This run uses the IHP SG13G2 PDK with a modified .lib file. The gates' delay, capacitance and power values were changed, so the results differ from those of the original IHP SG13G2. The other PDK files (.lef, .gds, wire RC) are unchanged.

--- src/rtl/hazard_controller.sv ---
// rtl/hazard_controller.sv - forwarding, stall, bubble and flush control for a 5-stage pipe
module hazard_controller #(
    parameter int REG_W    = 5,
    parameter int NUM_SRC  = 2,
    parameter int LOAD_LAT = 1,
    parameter int MC_LAT   = 4,
    parameter int CNT_W    = 16
) (
    input  logic                     clk,
    input  logic                     rst_n,
    input  logic [NUM_SRC*REG_W-1:0] IF_ID_rs,
    input  logic [NUM_SRC-1:0]       IF_ID_rsUsed,
    input  logic [NUM_SRC*REG_W-1:0] ID_EX_rs,
    input  logic [REG_W-1:0]         ID_EX_rd,
    input  logic                     regWrite_ID_EX,
    input  logic                     load_ID_EX,
    input  logic                     multiCycle_ID_EX,
    input  logic [REG_W-1:0]         EX_MEM_rd,
    input  logic [REG_W-1:0]         MEM_WB_rd,
    input  logic                     regWrite_EX_MEM,
    input  logic                     regWrite_MEM_WB,
    input  logic                     branchTaken_EX,
    input  logic                     memReady,
    output logic [2*NUM_SRC-1:0]     forwardOp,
    output logic                     stall_PC,
    output logic                     stall_IF_ID,
    output logic                     stall_ID_EX,
    output logic                     stall_EX_MEM,
    output logic                     bubble_ID_EX,
    output logic                     bubble_EX_MEM,
    output logic                     flush_IF_ID,
    output logic [CNT_W-1:0]         stallCycles
);

    localparam int MAX_LAT = (LOAD_LAT > MC_LAT) ? LOAD_LAT : MC_LAT;
    localparam int CW      = $clog2(MAX_LAT + 1);
    localparam bit MC_EN   = (MC_LAT > 1);
    localparam logic [CW-1:0] CNT_ONE   = CW'(1);
    localparam logic [CW-1:0] LOAD_INIT = CW'(LOAD_LAT - 1);
    localparam logic [CW-1:0] MC_INIT   = CW'((MC_LAT >= 2) ? MC_LAT - 2 : 0);

    typedef enum logic [1:0] {IDLE, LOAD_STALL, MC_BUSY, MC_LAST} state_t;

    state_t              state, state_next;
    logic [CW-1:0]       cnt, cnt_next;
    logic [CNT_W-1:0]    stall_count;
    logic [2*NUM_SRC-1:0] fwd;
    logic                rs_hit, load_use, mc_start;
    logic                s_pc, s_if_id, s_id_ex, s_ex_mem, b_id_ex, b_ex_mem, fl_if_id;

    always_comb begin
        fwd = '0;
        for (int i = 0; i < NUM_SRC; i++) begin
            if (regWrite_EX_MEM && (EX_MEM_rd != '0) && (EX_MEM_rd == ID_EX_rs[i*REG_W +: REG_W]))
                fwd[2*i +: 2] = 2'b01;
            else if (regWrite_MEM_WB && (MEM_WB_rd != '0) && (MEM_WB_rd == ID_EX_rs[i*REG_W +: REG_W]))
                fwd[2*i +: 2] = 2'b10;
        end
    end

    always_comb begin
        rs_hit = 1'b0;
        for (int i = 0; i < NUM_SRC; i++) begin
            if (IF_ID_rsUsed[i] && (IF_ID_rs[i*REG_W +: REG_W] == ID_EX_rd))
                rs_hit = 1'b1;
        end
    end

    assign load_use = load_ID_EX && regWrite_ID_EX && (ID_EX_rd != '0) && rs_hit;
    assign mc_start = MC_EN && multiCycle_ID_EX;

    // Memory freeze overrides everything and holds state; otherwise MC > branch > load-use.
    always_comb begin
        state_next = state;
        cnt_next   = cnt;
        s_pc       = 1'b0;
        s_if_id    = 1'b0;
        s_id_ex    = 1'b0;
        s_ex_mem   = 1'b0;
        b_id_ex    = 1'b0;
        b_ex_mem   = 1'b0;
        fl_if_id   = 1'b0;
        if (!memReady) begin
            s_pc     = 1'b1;
            s_if_id  = 1'b1;
            s_id_ex  = 1'b1;
            s_ex_mem = 1'b1;
        end else begin
            case (state)
                IDLE: begin
                    if (mc_start) begin
                        s_pc     = 1'b1;
                        s_if_id  = 1'b1;
                        s_id_ex  = 1'b1;
                        b_ex_mem = 1'b1;
                        if (MC_LAT == 2) begin
                            state_next = MC_LAST;
                        end else begin
                            state_next = MC_BUSY;
                            cnt_next   = MC_INIT;
                        end
                    end else if (branchTaken_EX) begin
                        fl_if_id = 1'b1;
                        b_id_ex  = 1'b1;
                    end else if (load_use) begin
                        s_pc    = 1'b1;
                        s_if_id = 1'b1;
                        b_id_ex = 1'b1;
                        if (LOAD_LAT > 1) begin
                            state_next = LOAD_STALL;
                            cnt_next   = LOAD_INIT;
                        end
                    end
                end
                LOAD_STALL: begin
                    if (branchTaken_EX) begin
                        fl_if_id   = 1'b1;
                        b_id_ex    = 1'b1;
                        state_next = IDLE;
                        cnt_next   = '0;
                    end else begin
                        s_pc     = 1'b1;
                        s_if_id  = 1'b1;
                        b_id_ex  = 1'b1;
                        cnt_next = cnt - CNT_ONE;
                        if (cnt == CNT_ONE)
                            state_next = IDLE;
                    end
                end
                MC_BUSY: begin
                    s_pc     = 1'b1;
                    s_if_id  = 1'b1;
                    s_id_ex  = 1'b1;
                    b_ex_mem = 1'b1;
                    cnt_next = cnt - CNT_ONE;
                    if (cnt == CNT_ONE)
                        state_next = MC_LAST;
                end
                MC_LAST: begin
                    state_next = IDLE;
                end
                default: begin
                    state_next = IDLE;
                end
            endcase
        end
    end

    always_ff @(posedge clk or negedge rst_n) begin
        if (!rst_n) begin
            state       <= IDLE;
            cnt         <= '0;
            stall_count <= '0;
        end else begin
            state <= state_next;
            cnt   <= cnt_next;
            if (s_pc && (stall_count != {CNT_W{1'b1}}))
                stall_count <= stall_count + CNT_W'(1);
        end
    end

    // Reset forces every control output low combinationally, not just after a clock.
    assign forwardOp     = rst_n ? fwd : '0;
    assign stall_PC      = rst_n & s_pc;
    assign stall_IF_ID   = rst_n & s_if_id;
    assign stall_ID_EX   = rst_n & s_id_ex;
    assign stall_EX_MEM  = rst_n & s_ex_mem;
    assign bubble_ID_EX  = rst_n & b_id_ex;
    assign bubble_EX_MEM = rst_n & b_ex_mem;
    assign flush_IF_ID   = rst_n & fl_if_id;
    assign stallCycles   = stall_count;

endmodule
--- config.mk ---
export PLATFORM = ihp-sg13g2
export DESIGN_NAME = hazard_controller
export DESIGN_NICKNAME = d
export VERILOG_FILES = /design/src/rtl/hazard_controller.sv
export SDC_FILE = /design/constraint.sdc
export NUM_CORES = 1
export LEC_CHECK = 0
export BUFFER_PORTS_ARGS = -buffer_cell sg13g2_buf_1
export CAP_MARGIN = 20
export CORE_MARGIN = 20
export CORE_UTILIZATION = 45
export CTS_CLUSTER_SIZE = 7
export DETAILED_ROUTE_END_ITERATION = 8
export GPL_TIMING_DRIVEN = 0
export LIB_FILES = /design/modified/sg13g2_stdcell_typ_1p20V_25C.lib
export PLACE_DENSITY = 0.9
export SYNTH_ARGS = -nofsm -noshare
export SYNTH_HDL_FRONTEND = slang
export SYNTH_SLANG_ARGS = --single-unit
--- constraint.sdc ---
create_clock -name clk -period 1.55 [get_ports clk]
set_input_delay 0.0775 -clock clk [delete_from_list [all_inputs] [get_ports clk]]
set_output_delay 0.0775 -clock clk [all_outputs]
set_load 0.01 [all_outputs]
--- ihp-sg13g2_excerpts/config.mk ---
# Some lines of ihp-sg13g2/config.mk
# The design's config.mk overrides what is set with ?=.
export DONT_USE_CELLS += \
sg13g2_lgcp_1 \
sg13g2_sighold \
sg13g2_slgcp_1 \
sg13g2_dfrbp_2
export CORE_MARGIN ?= 17.5
export PLACE_DENSITY ?= 0.65
export MIN_ROUTING_LAYER    ?= Metal2
export MAX_ROUTING_LAYER    ?= Metal5
--- ihp-sg13g2_excerpts/tech.lef ---
# Some lines of ihp-sg13g2/lef/sg13g2_tech.lef
LAYER Metal2
  TYPE ROUTING ;
  DIRECTION VERTICAL ;
  PITCH 0.48 ;
  WIDTH 0.20 ;
END Metal2
LAYER Metal3
  TYPE ROUTING ;
  DIRECTION HORIZONTAL ;
  PITCH 0.42 ;
  WIDTH 0.20 ;
END Metal3
LAYER Metal4
  TYPE ROUTING ;
  DIRECTION VERTICAL ;
  PITCH 0.48 ;
  WIDTH 0.20 ;
END Metal4
LAYER Metal5
  TYPE ROUTING ;
  DIRECTION HORIZONTAL ;
  PITCH 0.42 ;
  WIDTH 0.20 ;
END Metal5
# Some lines of ihp-sg13g2/lef/sg13g2_stdcell.lef
SITE CoreSite
  CLASS CORE ;
  SIZE 0.48 BY 3.78 ;
END CoreSite
--- ihp-sg13g2_excerpts/setRC.tcl ---
# Some lines of ihp-sg13g2/setRC.tcl
# Resistance in kohm and capacitance in pF, per um of wire. Final timing uses extracted values instead.
set_layer_rc -layer Metal2 -resistance 2.53519E-03 -capacitance 1.69121E-04
set_layer_rc -layer Metal3 -resistance 1.54329E-03 -capacitance 1.82832E-04
set_layer_rc -layer Metal4 -resistance 6.31424E-04 -capacitance 1.66454E-04
set_layer_rc -layer Metal5 -resistance 6.84051E-04 -capacitance 8.57431E-05
set_wire_rc -signal -resistance 2.07259E-03 -capacitance 1.73072E-04
set_wire_rc -clock -resistance 2.48603E-03 -capacitance 1.44812E-04
--- ihp-sg13g2_excerpts/modified/cells.lib ---
/* modified .lib (not the original values) */
/* Excerpt of the modified library that the flow read. It holds, for a selection of cell families,
   the type with the most total area after synthesis of the first run. It also covers part of the
   worst setup path after synthesis of the first run. Some of that path's arcs have their delay
   table, with only the index points near the path's slews and loads. Of an arc's conditions, only
   those that set its delay on the path are kept. Further tables are examples, with their first few
   index points only. Other cells, attributes and tables are omitted. */
/* /design/modified/sg13g2_stdcell_typ_1p20V_25C.lib (modified) */
library (sg13g2_stdcell_typ_1p20V_25C) {
  delay_model : table_lookup;
  capacitive_load_unit (1,pf);
  leakage_power_unit : "1pW";
  time_unit : "1ns";
  voltage_unit : "1V";
  nom_voltage : 1.2;
  power_lut_template (POWER_7x7ds1) {
    variable_1 : input_transition_time;
    variable_2 : total_output_net_capacitance;
  }
  lu_table_template (TIMING_DELAY_7x7ds1) {
    variable_1 : input_net_transition;
    variable_2 : total_output_net_capacitance;
  }
  power_lut_template (passive_POWER_7x1ds1) {
    variable_1 : input_transition_time;
  }
  cell (sg13g2_a22oi_1) {
    area : 10.8486;
    cell_leakage_power : 109.703;
    pin (Y) {
      direction : "output";
      function : "!((A1*A2)+(B1*B2))";
      timing () {
        related_pin : "A1";
        timing_sense : negative_unate;
        timing_type : combinational;
        cell_rise (TIMING_DELAY_7x7ds1) {
          index_1 ("0.0186, 0.0966");
          index_2 ("0.001, 0.0234");
          values ( \
            "0.0713794, 0.244926", \
            "0.108277, 0.28889" \
          );
        }
      }
    }
    pin (A1) {
      direction : "input";
      capacitance : 0.00238978;
      rise_capacitance : 0.00237204;
      fall_capacitance : 0.00240752;
    }
    pin (A2) {
      direction : "input";
      capacitance : 0.00238368;
      rise_capacitance : 0.00242324;
      fall_capacitance : 0.00234413;
    }
    pin (B1) {
      direction : "input";
      capacitance : 0.00233916;
      rise_capacitance : 0.00244479;
      fall_capacitance : 0.00223354;
    }
    pin (B2) {
      direction : "input";
      capacitance : 0.00232185;
      rise_capacitance : 0.00237067;
      fall_capacitance : 0.00227304;
    }
  }
  cell (sg13g2_and2_1) {
    area : 9.072;
    cell_leakage_power : 210.543;
    pin (X) {
      direction : "output";
      function : "(A*B)";
    }
    pin (A) {
      direction : "input";
      capacitance : 0.00167809;
      rise_capacitance : 0.00167928;
      fall_capacitance : 0.00167689;
    }
    pin (B) {
      direction : "input";
      capacitance : 0.00167384;
      rise_capacitance : 0.00170907;
      fall_capacitance : 0.00163861;
    }
  }
  cell (sg13g2_and2_2) {
    area : 10.8864;
    pin (X) {
      direction : "output";
      function : "(A*B)";
      timing () {
        related_pin : "B";
        timing_sense : positive_unate;
        timing_type : combinational;
        cell_rise (TIMING_DELAY_7x7ds1) {
          index_1 ("0.0186, 0.0966");
          index_2 ("0.001, 0.0468");
          values ( \
            "0.0837902, 0.159291", \
            "0.116386, 0.192572" \
          );
        }
      }
    }
    pin (A) {
      direction : "input";
      capacitance : 0.0016755;
      rise_capacitance : 0.00167814;
      fall_capacitance : 0.00167286;
    }
    pin (B) {
      direction : "input";
      capacitance : 0.00168513;
      rise_capacitance : 0.00172353;
      fall_capacitance : 0.00164672;
    }
  }
  cell (sg13g2_buf_4) {
    area : 14.5152;
    pin (X) {
      direction : "output";
      function : "A";
      timing () {
        related_pin : "A";
        timing_sense : positive_unate;
        timing_type : combinational;
        cell_fall (TIMING_DELAY_7x7ds1) {
          index_1 ("0.174, 0.3294, 0.6408");
          index_2 ("0.001, 0.0936");
          values ( \
            "0.224145, 0.345278", \
            "0.287359, 0.417211", \
            "0.370888, 0.517541" \
          );
        }
      }
    }
    pin (A) {
      direction : "input";
      capacitance : 0.00333193;
      rise_capacitance : 0.00347328;
      fall_capacitance : 0.0031906;
    }
  }
  cell (sg13g2_buf_8) {
    area : 23.5872;
    cell_leakage_power : 935.132;
    pin (X) {
      direction : "output";
      function : "A";
    }
    pin (A) {
      direction : "input";
      capacitance : 0.0077092;
      rise_capacitance : 0.00783797;
      fall_capacitance : 0.00758045;
    }
  }
  cell (sg13g2_dfrbpq_1) {
    area : 48.9888;
    cell_leakage_power : 587.093;
    pin (Q) {
      direction : "output";
      function : "IQ";
      timing () {
        related_pin : "CLK";
        timing_sense : non_unate;
        timing_type : rising_edge;
        cell_rise (TIMING_DELAY_7x7ds1) {
          index_1 ("0.0186, 0.0966");
          index_2 ("0.001, 0.0234");
          values ( \
            "0.171943, 0.243712", \
            "0.213271, 0.285672" \
          );
        }
      }
    }
    pin (CLK) {
      direction : "input";
      capacitance : 0.00218805;
      rise_capacitance : 0.00234579;
      fall_capacitance : 0.00200402;
      internal_power () {
        rise_power (passive_POWER_7x1ds1) {
          index_1 ("0.0186, 0.0966, 0.174");
          values ( \
            "0.0102735, 0.00991427, 0.00993882" \
          );
        }
      }
    }
    pin (D) {
      direction : "input";
      capacitance : 0.0011215;
      rise_capacitance : 0.00111353;
      fall_capacitance : 0.00112948;
    }
    pin (RESET_B) {
      direction : "input";
      capacitance : 0.00401846;
      rise_capacitance : 0.00402631;
      fall_capacitance : 0.00401192;
    }
    ff (IQ,IQN) {
      clear : "RESET_B'";
      clocked_on : "CLK";
      next_state : "D";
    }
  }
  cell (sg13g2_inv_1) {
    area : 5.4432;
    cell_leakage_power : 84.4243;
    pin (Y) {
      direction : "output";
      function : "!(A)";
      timing () {
        related_pin : "A";
        timing_sense : negative_unate;
        timing_type : combinational;
        cell_rise (TIMING_DELAY_7x7ds1) {
          index_1 ("0.0186, 0.0966, 0.174");
          index_2 ("0.001, 0.0234");
          values ( \
            "0.0211816, 0.0874438", \
            "0.0410284, 0.1312", \
            "0.0509431, 0.165861" \
          );
        }
      }
    }
    pin (A) {
      direction : "input";
      capacitance : 0.0028101;
      rise_capacitance : 0.00286082;
      fall_capacitance : 0.0027594;
    }
  }
  cell (sg13g2_mux2_1) {
    area : 18.144;
    cell_leakage_power : 298.07;
    pin (X) {
      direction : "output";
      function : "(!S*A0)+(S*A1)";
      timing () {
        related_pin : "A0";
        timing_sense : positive_unate;
        timing_type : combinational;
        cell_rise (TIMING_DELAY_7x7ds1) {
          index_1 ("0.0186, 0.0966");
          index_2 ("0.001, 0.0234");
          values ( \
            "0.105757, 0.200291", \
            "0.153296, 0.248276" \
          );
        }
      }
    }
    pin (A0) {
      direction : "input";
      capacitance : 0.00258591;
      rise_capacitance : 0.0026254;
      fall_capacitance : 0.00254641;
    }
    pin (A1) {
      direction : "input";
      capacitance : 0.00268269;
      rise_capacitance : 0.00272202;
      fall_capacitance : 0.00264336;
    }
    pin (S) {
      direction : "input";
      capacitance : 0.00469679;
      rise_capacitance : 0.00473983;
      fall_capacitance : 0.00465375;
    }
  }
  cell (sg13g2_nand3_1) {
    area : 9.072;
    cell_leakage_power : 125.546;
    pin (Y) {
      direction : "output";
      function : "!(A*B*C)";
    }
    pin (A) {
      direction : "input";
      capacitance : 0.00287977;
      rise_capacitance : 0.00291574;
      fall_capacitance : 0.0028438;
    }
    pin (B) {
      direction : "input";
      capacitance : 0.00300949;
      rise_capacitance : 0.00311491;
      fall_capacitance : 0.00290407;
    }
    pin (C) {
      direction : "input";
      capacitance : 0.00297917;
      rise_capacitance : 0.00310025;
      fall_capacitance : 0.00285809;
    }
  }
  cell (sg13g2_nand4_1) {
    area : 10.8864;
    pin (Y) {
      direction : "output";
      function : "!(A*B*C*D)";
      timing () {
        related_pin : "B";
        timing_sense : negative_unate;
        timing_type : combinational;
        cell_fall (TIMING_DELAY_7x7ds1) {
          index_1 ("0.0186, 0.0966");
          index_2 ("0.001, 0.0234, 0.039");
          values ( \
            "0.0769211, 0.269134, 0.401255", \
            "0.104873, 0.303723, 0.436492" \
          );
        }
      }
    }
    pin (A) {
      direction : "input";
      capacitance : 0.00287103;
      rise_capacitance : 0.00290247;
      fall_capacitance : 0.00283958;
    }
    pin (B) {
      direction : "input";
      capacitance : 0.00301034;
      rise_capacitance : 0.00310698;
      fall_capacitance : 0.00291369;
    }
    pin (C) {
      direction : "input";
      capacitance : 0.00302907;
      rise_capacitance : 0.00313842;
      fall_capacitance : 0.00291972;
    }
    pin (D) {
      direction : "input";
      capacitance : 0.00299934;
      rise_capacitance : 0.00312127;
      fall_capacitance : 0.00287742;
    }
  }
  cell (sg13g2_nor4_1) {
    area : 10.8864;
    cell_leakage_power : 125.7;
    pin (Y) {
      direction : "output";
      function : "!(A+B+C+D)";
      timing () {
        related_pin : "A";
        timing_sense : negative_unate;
        timing_type : combinational;
        cell_rise (TIMING_DELAY_7x7ds1) {
          index_1 ("0.0186, 0.0966, 0.174");
          index_2 ("0.001, 0.0234, 0.039");
          values ( \
            "0.108918, 0.359646, 0.532012", \
            "0.132691, 0.384153, 0.556955", \
            "0.148531, 0.402303, 0.575447" \
          );
        }
      }
    }
    pin (A) {
      direction : "input";
      capacitance : 0.00253874;
      rise_capacitance : 0.00250954;
      fall_capacitance : 0.00256793;
    }
    pin (B) {
      direction : "input";
      capacitance : 0.00255255;
      rise_capacitance : 0.00254479;
      fall_capacitance : 0.0025603;
    }
    pin (C) {
      direction : "input";
      capacitance : 0.00252648;
      rise_capacitance : 0.00253824;
      fall_capacitance : 0.00251471;
    }
    pin (D) {
      direction : "input";
      capacitance : 0.0024077;
      rise_capacitance : 0.00248579;
      fall_capacitance : 0.00232962;
    }
  }
  cell (sg13g2_o21ai_1) {
    area : 9.072;
    cell_leakage_power : 197.558;
    pin (Y) {
      direction : "output";
      function : "!((A1+A2)*B1)";
      timing () {
        related_pin : "A1";
        timing_sense : negative_unate;
        timing_type : combinational;
        cell_rise (TIMING_DELAY_7x7ds1) {
          index_1 ("0.0186, 0.0966, 0.174");
          index_2 ("0.001, 0.0234");
          values ( \
            "0.0688467, 0.230336", \
            "0.0982087, 0.263713", \
            "0.117301, 0.292278" \
          );
        }
      }
      internal_power () {
        related_pin : "B1";
        rise_power (POWER_7x7ds1) {
          index_1 ("0.0186, 0.0966, 0.174");
          index_2 ("0.001, 0.0234");
          values ( \
            "0.00170888, 0.00222709", \
            "0.00155412, 0.00198893", \
            "0.00170374, 0.00184296" \
          );
        }
      }
    }
    pin (A1) {
      direction : "input";
      capacitance : 0.0028321;
      rise_capacitance : 0.00290991;
      fall_capacitance : 0.00275429;
    }
    pin (A2) {
      direction : "input";
      capacitance : 0.0028061;
      rise_capacitance : 0.00296313;
      fall_capacitance : 0.00264907;
    }
    pin (B1) {
      direction : "input";
      capacitance : 0.00269609;
      rise_capacitance : 0.00277168;
      fall_capacitance : 0.0026205;
    }
  }
  cell (sg13g2_or4_1) {
    area : 14.5152;
    cell_leakage_power : 126.591;
    pin (X) {
      direction : "output";
      function : "(A+B+C+D)";
      timing () {
        related_pin : "A";
        timing_sense : positive_unate;
        timing_type : combinational;
        cell_rise (TIMING_DELAY_7x7ds1) {
          index_1 ("0.0186, 0.0966");
          index_2 ("0.001, 0.0234, 0.039");
          values ( \
            "0.070252, 0.142679, 0.188631", \
            "0.115055, 0.187323, 0.233291" \
          );
        }
      }
    }
    pin (A) {
      direction : "input";
      capacitance : 0.00219967;
      rise_capacitance : 0.00221087;
      fall_capacitance : 0.00218848;
    }
    pin (B) {
      direction : "input";
      capacitance : 0.00212258;
      rise_capacitance : 0.00215241;
      fall_capacitance : 0.00209275;
    }
    pin (C) {
      direction : "input";
      capacitance : 0.00209473;
      rise_capacitance : 0.00213806;
      fall_capacitance : 0.00205141;
    }
    pin (D) {
      direction : "input";
      capacitance : 0.00202495;
      rise_capacitance : 0.00211358;
      fall_capacitance : 0.00193631;
    }
  }
  cell (sg13g2_xnor2_1) {
    area : 14.5152;
    pin (Y) {
      direction : "output";
      function : "!(A^B)";
      timing () {
        related_pin : "B";
        timing_sense : positive_unate;
        timing_type : combinational;
        when : "A";
        cell_rise (TIMING_DELAY_7x7ds1) {
          index_1 ("0.0186, 0.0966, 0.174");
          index_2 ("0.001, 0.0234");
          values ( \
            "0.0660297, 0.130849", \
            "0.0973211, 0.163602", \
            "0.118029, 0.185177" \
          );
        }
      }
    }
    pin (A) {
      direction : "input";
      capacitance : 0.00494718;
      rise_capacitance : 0.00497638;
      fall_capacitance : 0.00491797;
    }
    pin (B) {
      direction : "input";
      capacitance : 0.00447771;
      rise_capacitance : 0.00449646;
      fall_capacitance : 0.00445897;
    }
  }
  cell (sg13g2_xor2_1) {
    area : 14.5152;
    cell_leakage_power : 297.555;
    pin (X) {
      direction : "output";
      function : "(A^B)";
      internal_power () {
        related_pin : "B";
        rise_power (POWER_7x7ds1) {
          index_1 ("0.0186, 0.0966, 0.174");
          index_2 ("0.001, 0.0234, 0.039");
          values ( \
            "0.00437871, 0.00412071, 0.00398732", \
            "0.0039493, 0.00391509, 0.00382891", \
            "0.00385339, 0.00386644, 0.00380319" \
          );
        }
      }
    }
    pin (A) {
      direction : "input";
      capacitance : 0.00505584;
      rise_capacitance : 0.00511601;
      fall_capacitance : 0.00499565;
    }
    pin (B) {
      direction : "input";
      capacitance : 0.00451934;
      rise_capacitance : 0.00459076;
      fall_capacitance : 0.00444792;
    }
  }
}
# results with the modified .lib
# The excerpt's cells in the synthesized netlist of the first run
# lib_cell count area_um2
set synth_cells_by_type {}
lappend synth_cells_by_type {dfrbpq_1 21 1028.8}
lappend synth_cells_by_type {xor2_1 22 319.3}
lappend synth_cells_by_type {xnor2_1 21 304.8}
lappend synth_cells_by_type {o21ai_1 16 145.2}
lappend synth_cells_by_type {and2_1 12 108.9}
lappend synth_cells_by_type {nand3_1 12 108.9}
lappend synth_cells_by_type {nand4_1 9 98.0}
lappend synth_cells_by_type {nor4_1 8 87.1}
lappend synth_cells_by_type {or4_1 4 58.1}
lappend synth_cells_by_type {a22oi_1 5 54.2}
lappend synth_cells_by_type {buf_8 2 47.2}
lappend synth_cells_by_type {mux2_1 2 36.3}
lappend synth_cells_by_type {inv_1 6 32.7}
lappend synth_cells_by_type {buf_4 2 29.0}
lappend synth_cells_by_type {and2_2 1 10.9}
lappend synth_cells_by_type {{types not in the excerpt (13)} 37 332.0}
lappend synth_cells_by_type {total 180 2801.2}

# Worst setup path after synthesis of the first run, arc by arc
# Ideal clock, no wire load.
dict set report synth_launch {
  path_type {register -> register}
  launch_clk_at_ns 0.0000
}
# lib_cell pins edge_in_out input_slew_ns fanout load_pF arc_delay_ns out_arrival_ns
set synth_arcs {}
lappend synth_arcs {dfrbpq_1 {CLK to Q} {rise to rise} 0.0000 4 0.0196 0.2214 0.2214}
lappend synth_arcs {and4_1 {C to X} {rise to rise} 0.0972 2 0.0048 0.1731 0.3945}
lappend synth_arcs {and2_2 {B to X} {rise to rise} 0.0454 4 0.0096 0.1092 0.5037}
lappend synth_arcs {and4_1 {B to X} {rise to rise} 0.0391 1 0.0078 0.1559 0.6596}
lappend synth_arcs {buf_8 {A to X} {rise to rise} 0.0560 5 0.0156 0.1436 0.8032}
lappend synth_arcs {nand4_1 {B to Y} {rise to fall} 0.0417 4 0.0118 0.1790 0.9822}
lappend synth_arcs {buf_4 {A to X} {fall to fall} 0.1847 10 0.0286 0.2648 1.2471}
lappend synth_arcs {nand4_1 {D to Y} {fall to rise} 0.0765 1 0.0045 0.0761 1.3232}
lappend synth_arcs {xnor2_1 {B to Y} {rise to rise} 0.0574 1 0.0011 0.0819 1.4051}
dict set report synth_path_end {
  t_arrival_ns 1.4051
  required_ns 1.4109
  setup_slack_ns 0.0058
}

# results with the modified .lib
==> results.json, run 1 <==
{
  "syn_inst": 180,
  "worst_case_headroom_to_the_max_slew_limit_pct": 86.84,
  "portBuffers": 72,
  "synth.area.top_cells": "dfrbpq_1 (37%), xor2_1 (11%), xnor2_1 (11%)",
  "post_synth_num_cell_types": 28,
  "floorplan.tapcells": 0,
  "utilization_pct": 66.46,
  "setup.worst_path.class": "reg2reg",
  "critPathRequiredTime_ps": 1750,
  "synth_warnings": 1,
  "grt_max_degree": 9,
  "dr_wl_metal3_mm": 3.248,
  "row_count": 20,
  "seqCellArea_um2": 1040,
  "cts_inserted_buffers": 5,
  "grt_pass1_vias": 1659,
  "max_fanout_violation_count": 0,
  "vdd_drop_max_mv": 9.342,
  "clock_skew_ps": 9.270,
  "worstPathArrival_ps": 2320,
  "drt_iter0_markers": 114,
  "ys.flop_type": "dfrbpq_1",
  "drc": 0,
  "timing.max_cap.violations": 0,
  "startpoint_type": "flip-flop",
  "grt_first_pass_wirelength_mm": 11.07,
  "p_per_area_nw_per_um2": 493.6,
  "ys_top_cells_by_count": "xor2_1 (22), dfrbpq_1 (21), xnor2_1 (21)",
  "cts_num_sinks": 21,
  "placedInstanceArea_um2": 3397,
  "footprint_of_the_multi_input_gates_um2": 1638,
  "ctsRootBufferMaster": "buf_4",
  "postSynthAreaPerCell_um2": 15.56,
  "final_estimated_routing_congestion_in_global_placement": 0.6038,
  "setup.worst_path.end_class": "flip-flop",
  "report.final.slew_viol_count": 0,
  "metal2Wirelength_mm": 4.475,
  "drt_wl_total_mm": 8.471,
  "status": "finished, violations left",
  "grt_util_all_layers_pct": 7.069,
  "antenna_cells_inserted": 0,
  "fin_tns_setup_ps": -5517,
  "synth_top_cell_area_share_pct": 36.73,
  "worst_pin_slew_ps": 330.0,
  "antenna_violating_nets_post_route": 0,
  "ctsLongestPathBuffers": 2,
  "syn_area_um2": 2801,
  "finalWorstSetupSlack_ps": -565.1,
  "firstDrtPassIters": 4,
  "critical_path_peak_fanout": 7,
  "overflow": 0,
  "final_layout_size_suffix_gt1_share_pct": 12.59,
  "cts.clk_slew.worst_paths_ps": 80,
  "synth-seq-area-share_pct": 36.73,
  "p_leak_nw": 202.5,
  "yosysMostFrequentCell": "xor2_1",
  "design.final.nets": 339,
  "cts_max_level": 2,
  "period_needed_ps": 2115,
  "route.detailed.wl_per_inst_um": 28.81,
  "area_growth_pct": 41.19,
  "violations": "setup timing",
  "final_min_period_over_clock_period_pct": 136.5,
  "synth_area_leader_cell": "dfrbpq_1",
  "floorplan.die.height_um": 118.9,
  "detailroute.via_count": 1808,
  "hold_violations_final": 0,
  "holdCritPathClass": "in2reg",
  "clk_latency_ps": 360,
  "floorplan.die.width_um": 118.9,
  "synth_fp_nets": 226,
  "die-area_um2": 14140,
  "max_clock_freq_mhz": 472.8,
  "setup_viol": 18,
  "antenna_violations_before_repair": 0,
  "grt_setup_unrepaired": "true",
  "core_area_um2": 5951,
  "number_of_register_bits_inferred_by_synthesis": 21,
  "route.detailed.vias_per_inst": 6.150,
  "finalInstanceArea_um2": 3955,
  "hpwlAfterDp_mm": 5.618,
  "tritoncts": "done",
  "number_of_buffers_inserted_by_hold_repair_at_cts": 0,
  "dr_wl_metal4_um": 747,
  "n_fill_cell": 278,
  "io_pins": 73,
  "initial_utilization_pct": 47.07
}
worst max-delay path, cell delays in order (launching register included):
cell      delay [ps]
dfrbpq_2         240
or2_1            130
nor2_2            60
nand4_1           90
o21ai_1          200
buf_8            240
buf_16           150
buf_16           120
buf_2            170
buf_16           180
nand4_1          190
xnor2_1          180
final timing paths:
kind / from / end / slack (ps) / cells after the start
worst max-delay path: state[1] / stallCycles[9] / -570 / 11
worst min register to register: stallCycles[6] / stallCycles[6] / 320 / 1
worst min-delay path: multiCycle_ID_EX / state[1] / 40 / 3
min in group asynchronous: rst_n / state[0] / 480 / 3
worst max register to register: state[1] / stallCycles[9] / -570 / 11
max in group asynchronous: rst_n / stallCycles[7] / 860 / 3
through the flow:
step	total power [mW]	worst slack, ps	std cells	hold slack (ps)
6_report	1.953	-565.1	294	39.23
5_1_grt	2.051	-686.6	294	64.65
4_1_cts	1.745	-408.1	276	37.14
3_5_place_dp	1.469	-552.6	262	293.6
3_3_place_gp	1.421	-281.1	252	291.5
2_1_floorplan	1.264	5.762	180	170.4
cells in the final DEF (no fill, tap or decap), types with 6 or more instances in the layout:
cell type and count:
and2_1 12, buf_1 96, buf_2 9, buf_8 9, dfrbpq_1 15, dfrbpq_2 6, inv_1 6, nand2_1 6
nand3_1 12, nand4_1 9, nor4_1 8, o21ai_1 16, xnor2_1 21, xor2_1 22
layout make-up:
| class | instances | area share [%] |
|---|---|---|
| plain buffers | 8 | 3.716 |
| clock buffers | 8 | 2.523 |
| inverters | 6 | 0.8257 |
| multi-input cells | 144 | 41.42 |
| flip-flops and latches | 21 | 26.28 |
| repair buffers | 107 | 25.23 |
sequential cells by signal, indices dropped and copies added (netlist names):
signal and cells:
stallCycles 16, cnt 3, state 2
layer usage:
layer	global-route usage (%)	up-vias	part of all wire, %
Metal1	-	878	-
Metal4	0.4104	0	8.8
Metal5	0	-	0
Metal2	19.73	828	53
Metal3	9.561	102	38
where the power goes:
group	switching (mW)	internal (mW)
Combinational	0.410	0.341
Clock	0.112	0.111
Sequential	0.0888	0.889
repair_timing:
action                                  CTS  global route
gates resized for setup                  16            29
pin swaps                                 2             7
endpoints found under the setup margin   18            24
setup buffers                             6            19
logic make-up after synthesis:
kind of cell / after synthesis / share of synthesized area [%]
compound gates: 28 / 9.709
simple gates: 71 / 24.81
buf+inv: 15 / 5.182
xor+xnor: 43 / 22.28
mux: 2 / 1.295
flops: 21 / 36.73
Power figures use the tool's default switching activity.
==> run 2, diff against run 1 <==
==> constraint.sdc (replaced) <==
create_clock -name clk -period 1.8 [get_ports clk]
set_input_delay 0.09 -clock clk [delete_from_list [all_inputs] [get_ports clk]]
set_output_delay 0.09 -clock clk [all_outputs]
set_load 0.01 [all_outputs]
# results with the modified .lib
==> run 2 against run 1 <==
Effect of this change:
- the flow still finishes with violations (setup timing)
- register-to-register slack better by 600 ps
- power is 23% lower
- routed wire length is 15% lower
- cell area is 8.3% lower
- non-clock buffer count is 16 lower
- sequential power is 14% lower
- core utilization is 5.5 points lower
- worst setup slack better by 520 ps
- via count is 11% lower
- final cell count is 5.4% lower
- clock power is 15% lower
- critical path type is now reg2out
- highest routed layer unchanged
==> results.json, run 2 (synthesis results as in run 1) <==
{
  "n_fill_cell": 322,
  "drc": 0,
  "critical_path_peak_fanout": 5,
  "timing.max_cap.violations": 0,
  "critPathRequiredTime_ps": 1710,
  "combPwrFrac_pct": 31.6,
  "max_clock_freq_mhz": 542.0,
  "worst_pin_slew_ps": 298.8,
  "final_min_period_over_clock_period_pct": 102.5,
  "row_count": 20,
  "max_fanout_violation_count": 0,
  "grt_pass1_vias": 1627,
  "largest_register_ff_count": 16,
  "setup.worst_path.class": "reg2out",
  "status": "finished, violations left",
  "hold_ws_ps": 62.88,
  "reg2reg_slack_ps": 30,
  "firstDrtPassIters": 4,
  "violations": "setup timing",
  "holdCritPathClass": "in2reg",
  "critical_path.most_common_cell": "buf_8",
  "holdPathEnd": "state[1]",
  "io_pins": 73,
  "critPathBufInv": 4,
  "grt_setup_unrepaired": "true",
  "floorplan.tapcells": 0,
  "initial_utilization_pct": 47.07,
  "pwr-share-seq_pct": 55.8,
  "fin_tns_setup_ps": -73.29,
  "worst_case_headroom_to_the_max_slew_limit_pct": 88.08,
  "route.detailed.wl_per_inst_um": 25.79,
  "pwr-share-clk_pct": 12.6,
  "worst_path_largest_cell_delay_ps": 240,
  "cts_inserted_buffers": 5,
  "antenna_cells_inserted": 0,
  "fin_cells": 278,
  "tritoncts": "done",
  "hpwlAfterDp_mm": 5.618,
  "floorplan.die.width_um": 118.9,
  "seqCellArea_um2": 1036,
  "finalInstanceArea_um2": 3625,
  "vdd_drop_max_mv": 2.224,
  "cts_num_sinks": 21,
  "drt_iter0_markers": 118,
  "route.detailed.vias_per_inst": 5.773,
  "setup_viol": 2,
  "cp_cell_sequence": "or2_1 > nor2_2 > nand4_1 > o21ai_1 > buf_8 > buf_16 > and2_1 > buf_2 > buf_8",
  "floorplan.die.height_um": 118.9,
  "clock_skew_ps": 5.121,
  "cts_max_level": 2,
  "final_layout_size_suffix_gt1_share_pct": 8.273,
  "final_common_cell": "buf_1",
  "number_of_buffers_inserted_by_hold_repair_at_cts": 0,
  "ctsLongestPathBuffers": 2,
  "hold_violations_final": 0,
  "ctsRootBufferMaster": "buf_4",
  "p_per_area_nw_per_um2": 415.9,
  "setup.worst_path.end_class": "output port",
  "design.final.nets": 323,
  "intPower_mw": 1.056,
  "portBuffers": 72,
  "worstHoldPathCells": 3,
  "finalWorstSetupSlack_ps": -45.13,
  "worst_r2r_path_depth": 8,
  "placedCellCount": 262,
  "grt_util_all_layers_pct": 6.849,
  "antenna_violating_nets_post_route": 0,
  "startpoint_type": "flip-flop",
  "report.final.slew_viol_count": 0,
  "cpMaxStageDelayCell": "dfrbpq_2",
  "core_area_um2": 5951,
  "period_needed_ps": 1845,
  "cts.clk_slew.worst_paths_ps": 70,
  "hold_path_startpoint": "multiCycle_ID_EX",
  "placedInstanceArea_um2": 3397,
  "grt_max_degree": 9,
  "mostFrequentLayoutCells": "buf_1 (90), xor2_1 (22), xnor2_1 (21), dfrbpq_1 (17), o21ai_1 (16)",
  "critical_path.reg2reg.endpoint": "stallCycles[14]",
  "die-area_um2": 14140,
  "drt_wl_total_mm": 7.170,
  "worstPathArrival_ps": 1760,
  "final_estimated_routing_congestion_in_global_placement": 0.6038,
  "design_power_total_mw": 1.508,
  "critPathTopFamily": "buffers and inverters",
  "detailroute.via_count": 1605,
  "critical_path.reg2reg.startpoint": "state[1]",
  "sw_frac_of_total_pct": 29.96,
  "area_growth_pct": 29.40,
  "overflow": 0,
  "grt_first_pass_wirelength_mm": 10.80,
  "footprint_of_the_multi_input_gates_um2": 1631,
  "p_leak_nw": 211.1,
  "antenna_violations_before_repair": 0,
  "clk_latency_ps": 360,
  "p_sw_mw": 0.4518
}
run 2: cell types whose count changed in the layout (fill, tap and decap cells not counted), sizes merged:
cell	before	now
buf	123	107
run 2: tightest hold or removal path: cells and delay by family:
kind / cells / cell delay [ps]
AOI/OAI and AO/OA: 2 / 170
buffers and inverters: 1 / 130
run 2: cell type report:
cell class                 instances  area share, %
multi-input combinational        144          45.00
inverter                           6         0.9009
sequential                        21          28.58
timing repair buffer              90          18.82
buffer                             9          3.954
clock buffer                       8          2.753
run 2: worst max-delay path by stage:
stage | start | end | slack (ps) | cells past startpoint
after floorplan | stallCycles[2] | stallCycles[12] | 260 | 8
after global placement | rst_n | forwardOp[1] | -60 | 5
after detailed placement | ID_EX_rd[0] | stall_PC | -330 | 11
after CTS | state[1] | stall_PC | -170 | 10
after global routing | state[1] | stall_PC | -200 | 9
final | state[1] | stall_IF_ID | -50 | 9
run 2: what timing repair did:
item / 4_1_cts / 5_1_grt
resized for setup: 10 / 8
pin swaps: 2 / 1
setup buffers: 5 / 4
setup endpoints to repair: 11 / 15
run 2: power groups by stage:
| stage | clock network (mW) | registers, mW | logic (mW) |
|---|---|---|---|
| 2_1_floorplan | 0 | 0.841 | 0.247 |
| 3_3_place_gp | 0 | 0.835 | 0.389 |
| 3_5_place_dp | 0 | 0.843 | 0.422 |
| 4_1_cts | 0.193 | 0.832 | 0.467 |
| 5_1_grt | 0.210 | 0.853 | 0.533 |
| 6_report | 0.190 | 0.842 | 0.476 |
run 2: routing by layer:
layer | GRT usage [%] | vias up | routed length (um)
Metal1 | - | 841 | -
Metal2 | 18.78 | 723 | 4170
Metal4 | 0.2052 | 0 | 206
Metal3 | 9.663 | 41 | 2793
Metal5 | 0 | - | 0
run 2: per-stage QoR:
step / worst slack (ps) / util, %
global placement: -56.09 / 55.85
finish: -45.13 / 60.91
CTS: -170.6 / 60.67
floorplan: 255.8 / -
global route: -203.4 / 60.91
detailed placement: -327.6 / 57.07
==> run 3, diff against run 2 <==
--- a/config.mk
+++ b/config.mk
@@ -11,9 +11,9 @@
 export CORE_UTILIZATION = 45
 export CTS_CLUSTER_SIZE = 7
 export DETAILED_ROUTE_END_ITERATION = 8
-export GPL_TIMING_DRIVEN = 0
+export GPL_TIMING_DRIVEN = 1
 export LIB_FILES = /design/modified/sg13g2_stdcell_typ_1p20V_25C.lib
-export PLACE_DENSITY = 0.9
+export PLACE_DENSITY = 0.78
 export SYNTH_ARGS = -nofsm -noshare
 export SYNTH_HDL_FRONTEND = slang
 export SYNTH_SLANG_ARGS = --single-unit
# results with the modified .lib
==> run 3 against run 2 <==
Effect of this change:
- the flow now finishes without violations
- combinational power decreased by 17%
- cell area decreased by 5.0%
- sequential share of layout area increased by 1.3 points
- via count decreased by 7.7%
- global-route usage decreased by 0.74 points
- sequential power increased by 0.5%
- worst hold slack got worse by 6.2 ps
- final cell count decreased by 4.3%
- die area unchanged
- worst setup slack improved by 170 ps
- largest cell class unchanged
==> results.json, run 3 (synthesis results as in run 1) <==
{
  "ctsLongestPathBuffers": 2,
  "max_fanout_violation_count": 0,
  "drc": 0,
  "firstDrtPassIters": 4,
  "grt_first_pass_wirelength_mm": 9.554,
  "p_leak_nw": 216.2,
  "setup.worst_path.class": "reg2out",
  "holdCritPathClass": "in2reg",
  "hpwlAfterDp_mm": 5.370,
  "cts.clk_slew.worst_paths_ps": 70,
  "antenna_violations_before_repair": 0,
  "setup_viol": 0,
  "antenna_violating_nets_post_route": 0,
  "max_clock_freq_mhz": 597.3,
  "fin_tns_setup_ps": 0,
  "drt_iter0_markers": 57,
  "ctsRootBufferMaster": "buf_4",
  "critPathTopFamily": "simple AND/OR/NAND/NOR gates",
  "tritoncts": "done",
  "worst_pin_slew_ps": 321.1,
  "critical_path_peak_fanout": 7,
  "detailroute.via_count": 1482,
  "grt_pass1_vias": 1477,
  "worst_case_headroom_to_the_max_slew_limit_pct": 87.19,
  "route.detailed.wl_per_inst_um": 23.55,
  "design_power_total_mw": 1.424,
  "final_min_period_over_clock_period_pct": 93.00,
  "status": "finished, final reports clean",
  "cts_inserted_buffers": 5,
  "vdd_drop_max_mv": 3.553,
  "floorplan.die.height_um": 118.9,
  "period_needed_ps": 1674,
  "n_fill_cell": 351,
  "critPathRequiredTime_ps": 1710,
  "antenna_cells_inserted": 0,
  "mostFrequentLayoutCells": "buf_1 (82), xor2_1 (22), xnor2_1 (21), dfrbpq_1 (20), o21ai_1 (16)",
  "grt_setup_unrepaired": "false",
  "seqCellArea_um2": 1031,
  "largest_register_ff_count": 16,
  "timing.max_cap.violations": 0,
  "floorplan.die.width_um": 118.9,
  "final_layout_size_suffix_gt1_share_pct": 5.639,
  "cp_cell_sequence": "or2_1 > nor2_1 > nand4_1 > o21ai_1 > buf_8 > and2_1 > buf_2",
  "cts_max_level": 2,
  "die-area_um2": 14140,
  "report.final.slew_viol_count": 0,
  "cpMaxStageDelayCell": "dfrbpq_2",
  "clk_latency_ps": 350,
  "cts_num_sinks": 21,
  "worst_path_largest_cell_delay_ps": 250,
  "final_estimated_routing_congestion_in_global_placement": 0.5977,
  "drt_wl_total_mm": 6.265,
  "p_per_area_nw_per_um2": 413.4,
  "critPathBufInv": 2,
  "hold_ws_ps": 56.66,
  "grt_max_degree": 9,
  "row_count": 20,
  "design.final.nets": 311,
  "core_area_um2": 5951,
  "hold_violations_final": 0,
  "io_pins": 73,
  "footprint_of_the_multi_input_gates_um2": 1628,
  "route.detailed.vias_per_inst": 5.571,
  "area_growth_pct": 22.99,
  "overflow": 0,
  "initial_utilization_pct": 47.07,
  "clock_skew_ps": 7.780,
  "final_common_cell": "buf_1",
  "portBuffers": 72,
  "grt_util_all_layers_pct": 6.108,
  "setup.worst_path.end_class": "output port",
  "worstPathArrival_ps": 1580,
  "floorplan.tapcells": 0,
  "startpoint_type": "flip-flop"
}
[run 3: cell count changes in the layout (fill, tap and decap cells not counted), moves of 2 or more]
cell / before / now
buf_1: 90 / 82
buf_4: 7 / 5
buf_8: 3 / 1
dfrbpq_1: 17 / 20
dfrbpq_2: 4 / 1
[run 3: area by class of cell]
| class | instances | area share [%] |
|---|---|---|
| timing repair buffer | 87 | 19.01 |
| sequential | 21 | 29.91 |
| multi-input combinational | 144 | 47.24 |
| clock buffer | 8 | 2.896 |
| inverter | 6 | 0.9479 |
[run 3: final timing paths]
kind,from,to,slack [ps],depth (start not counted)
max,state[1],stall_PC,130,7
min,multiCycle_ID_EX,state[1],60,3
max reg2reg,state[1],stallCycles[6],160,8
min reg2reg,stallCycles[6],stallCycles[6],310,1
max in group asynchronous,rst_n,stallCycles[7],940,3
min in group asynchronous,rst_n,stallCycles[6],230,1
[run 3: tightest hold or removal path: stages]
cell	delay [ps]
buf_1	130
a21oi_1	110
a21oi_1	40
[run 3: layer usage]
metal   track usage, %  wire, um
Metal5               0         0
Metal4               0        69
Metal3           8.567      2462
Metal2           17.00      3733
[run 3: metrics by stage]
stage	cell area, um2	std cells	util [%]	setup slack [ps]
after floorplan	2801	180	-	255.8
after global placement	3300	255	55.46	186.3
after detailed placement	3300	255	55.46	92.40
after CTS	3424	264	57.53	38.36
after global routing	3446	266	57.90	4.923
final	3446	266	57.90	125.9
[run 3: report_power, final]
group | internal (mW) | switching (mW)
combinational | 0.168 | 0.227
clock | 0.0955 | 0.0874
sequential | 0.758 | 0.0885
total | 1.02 | 0.403
[run 3: timing repair]
item | CTS | global route
setup buffers | 1 | 2
gates resized for setup | 3 | 4
pin swaps | 1 | 1
hold buffers | 0 | 0
endpoints found under the setup margin | 2 | 7
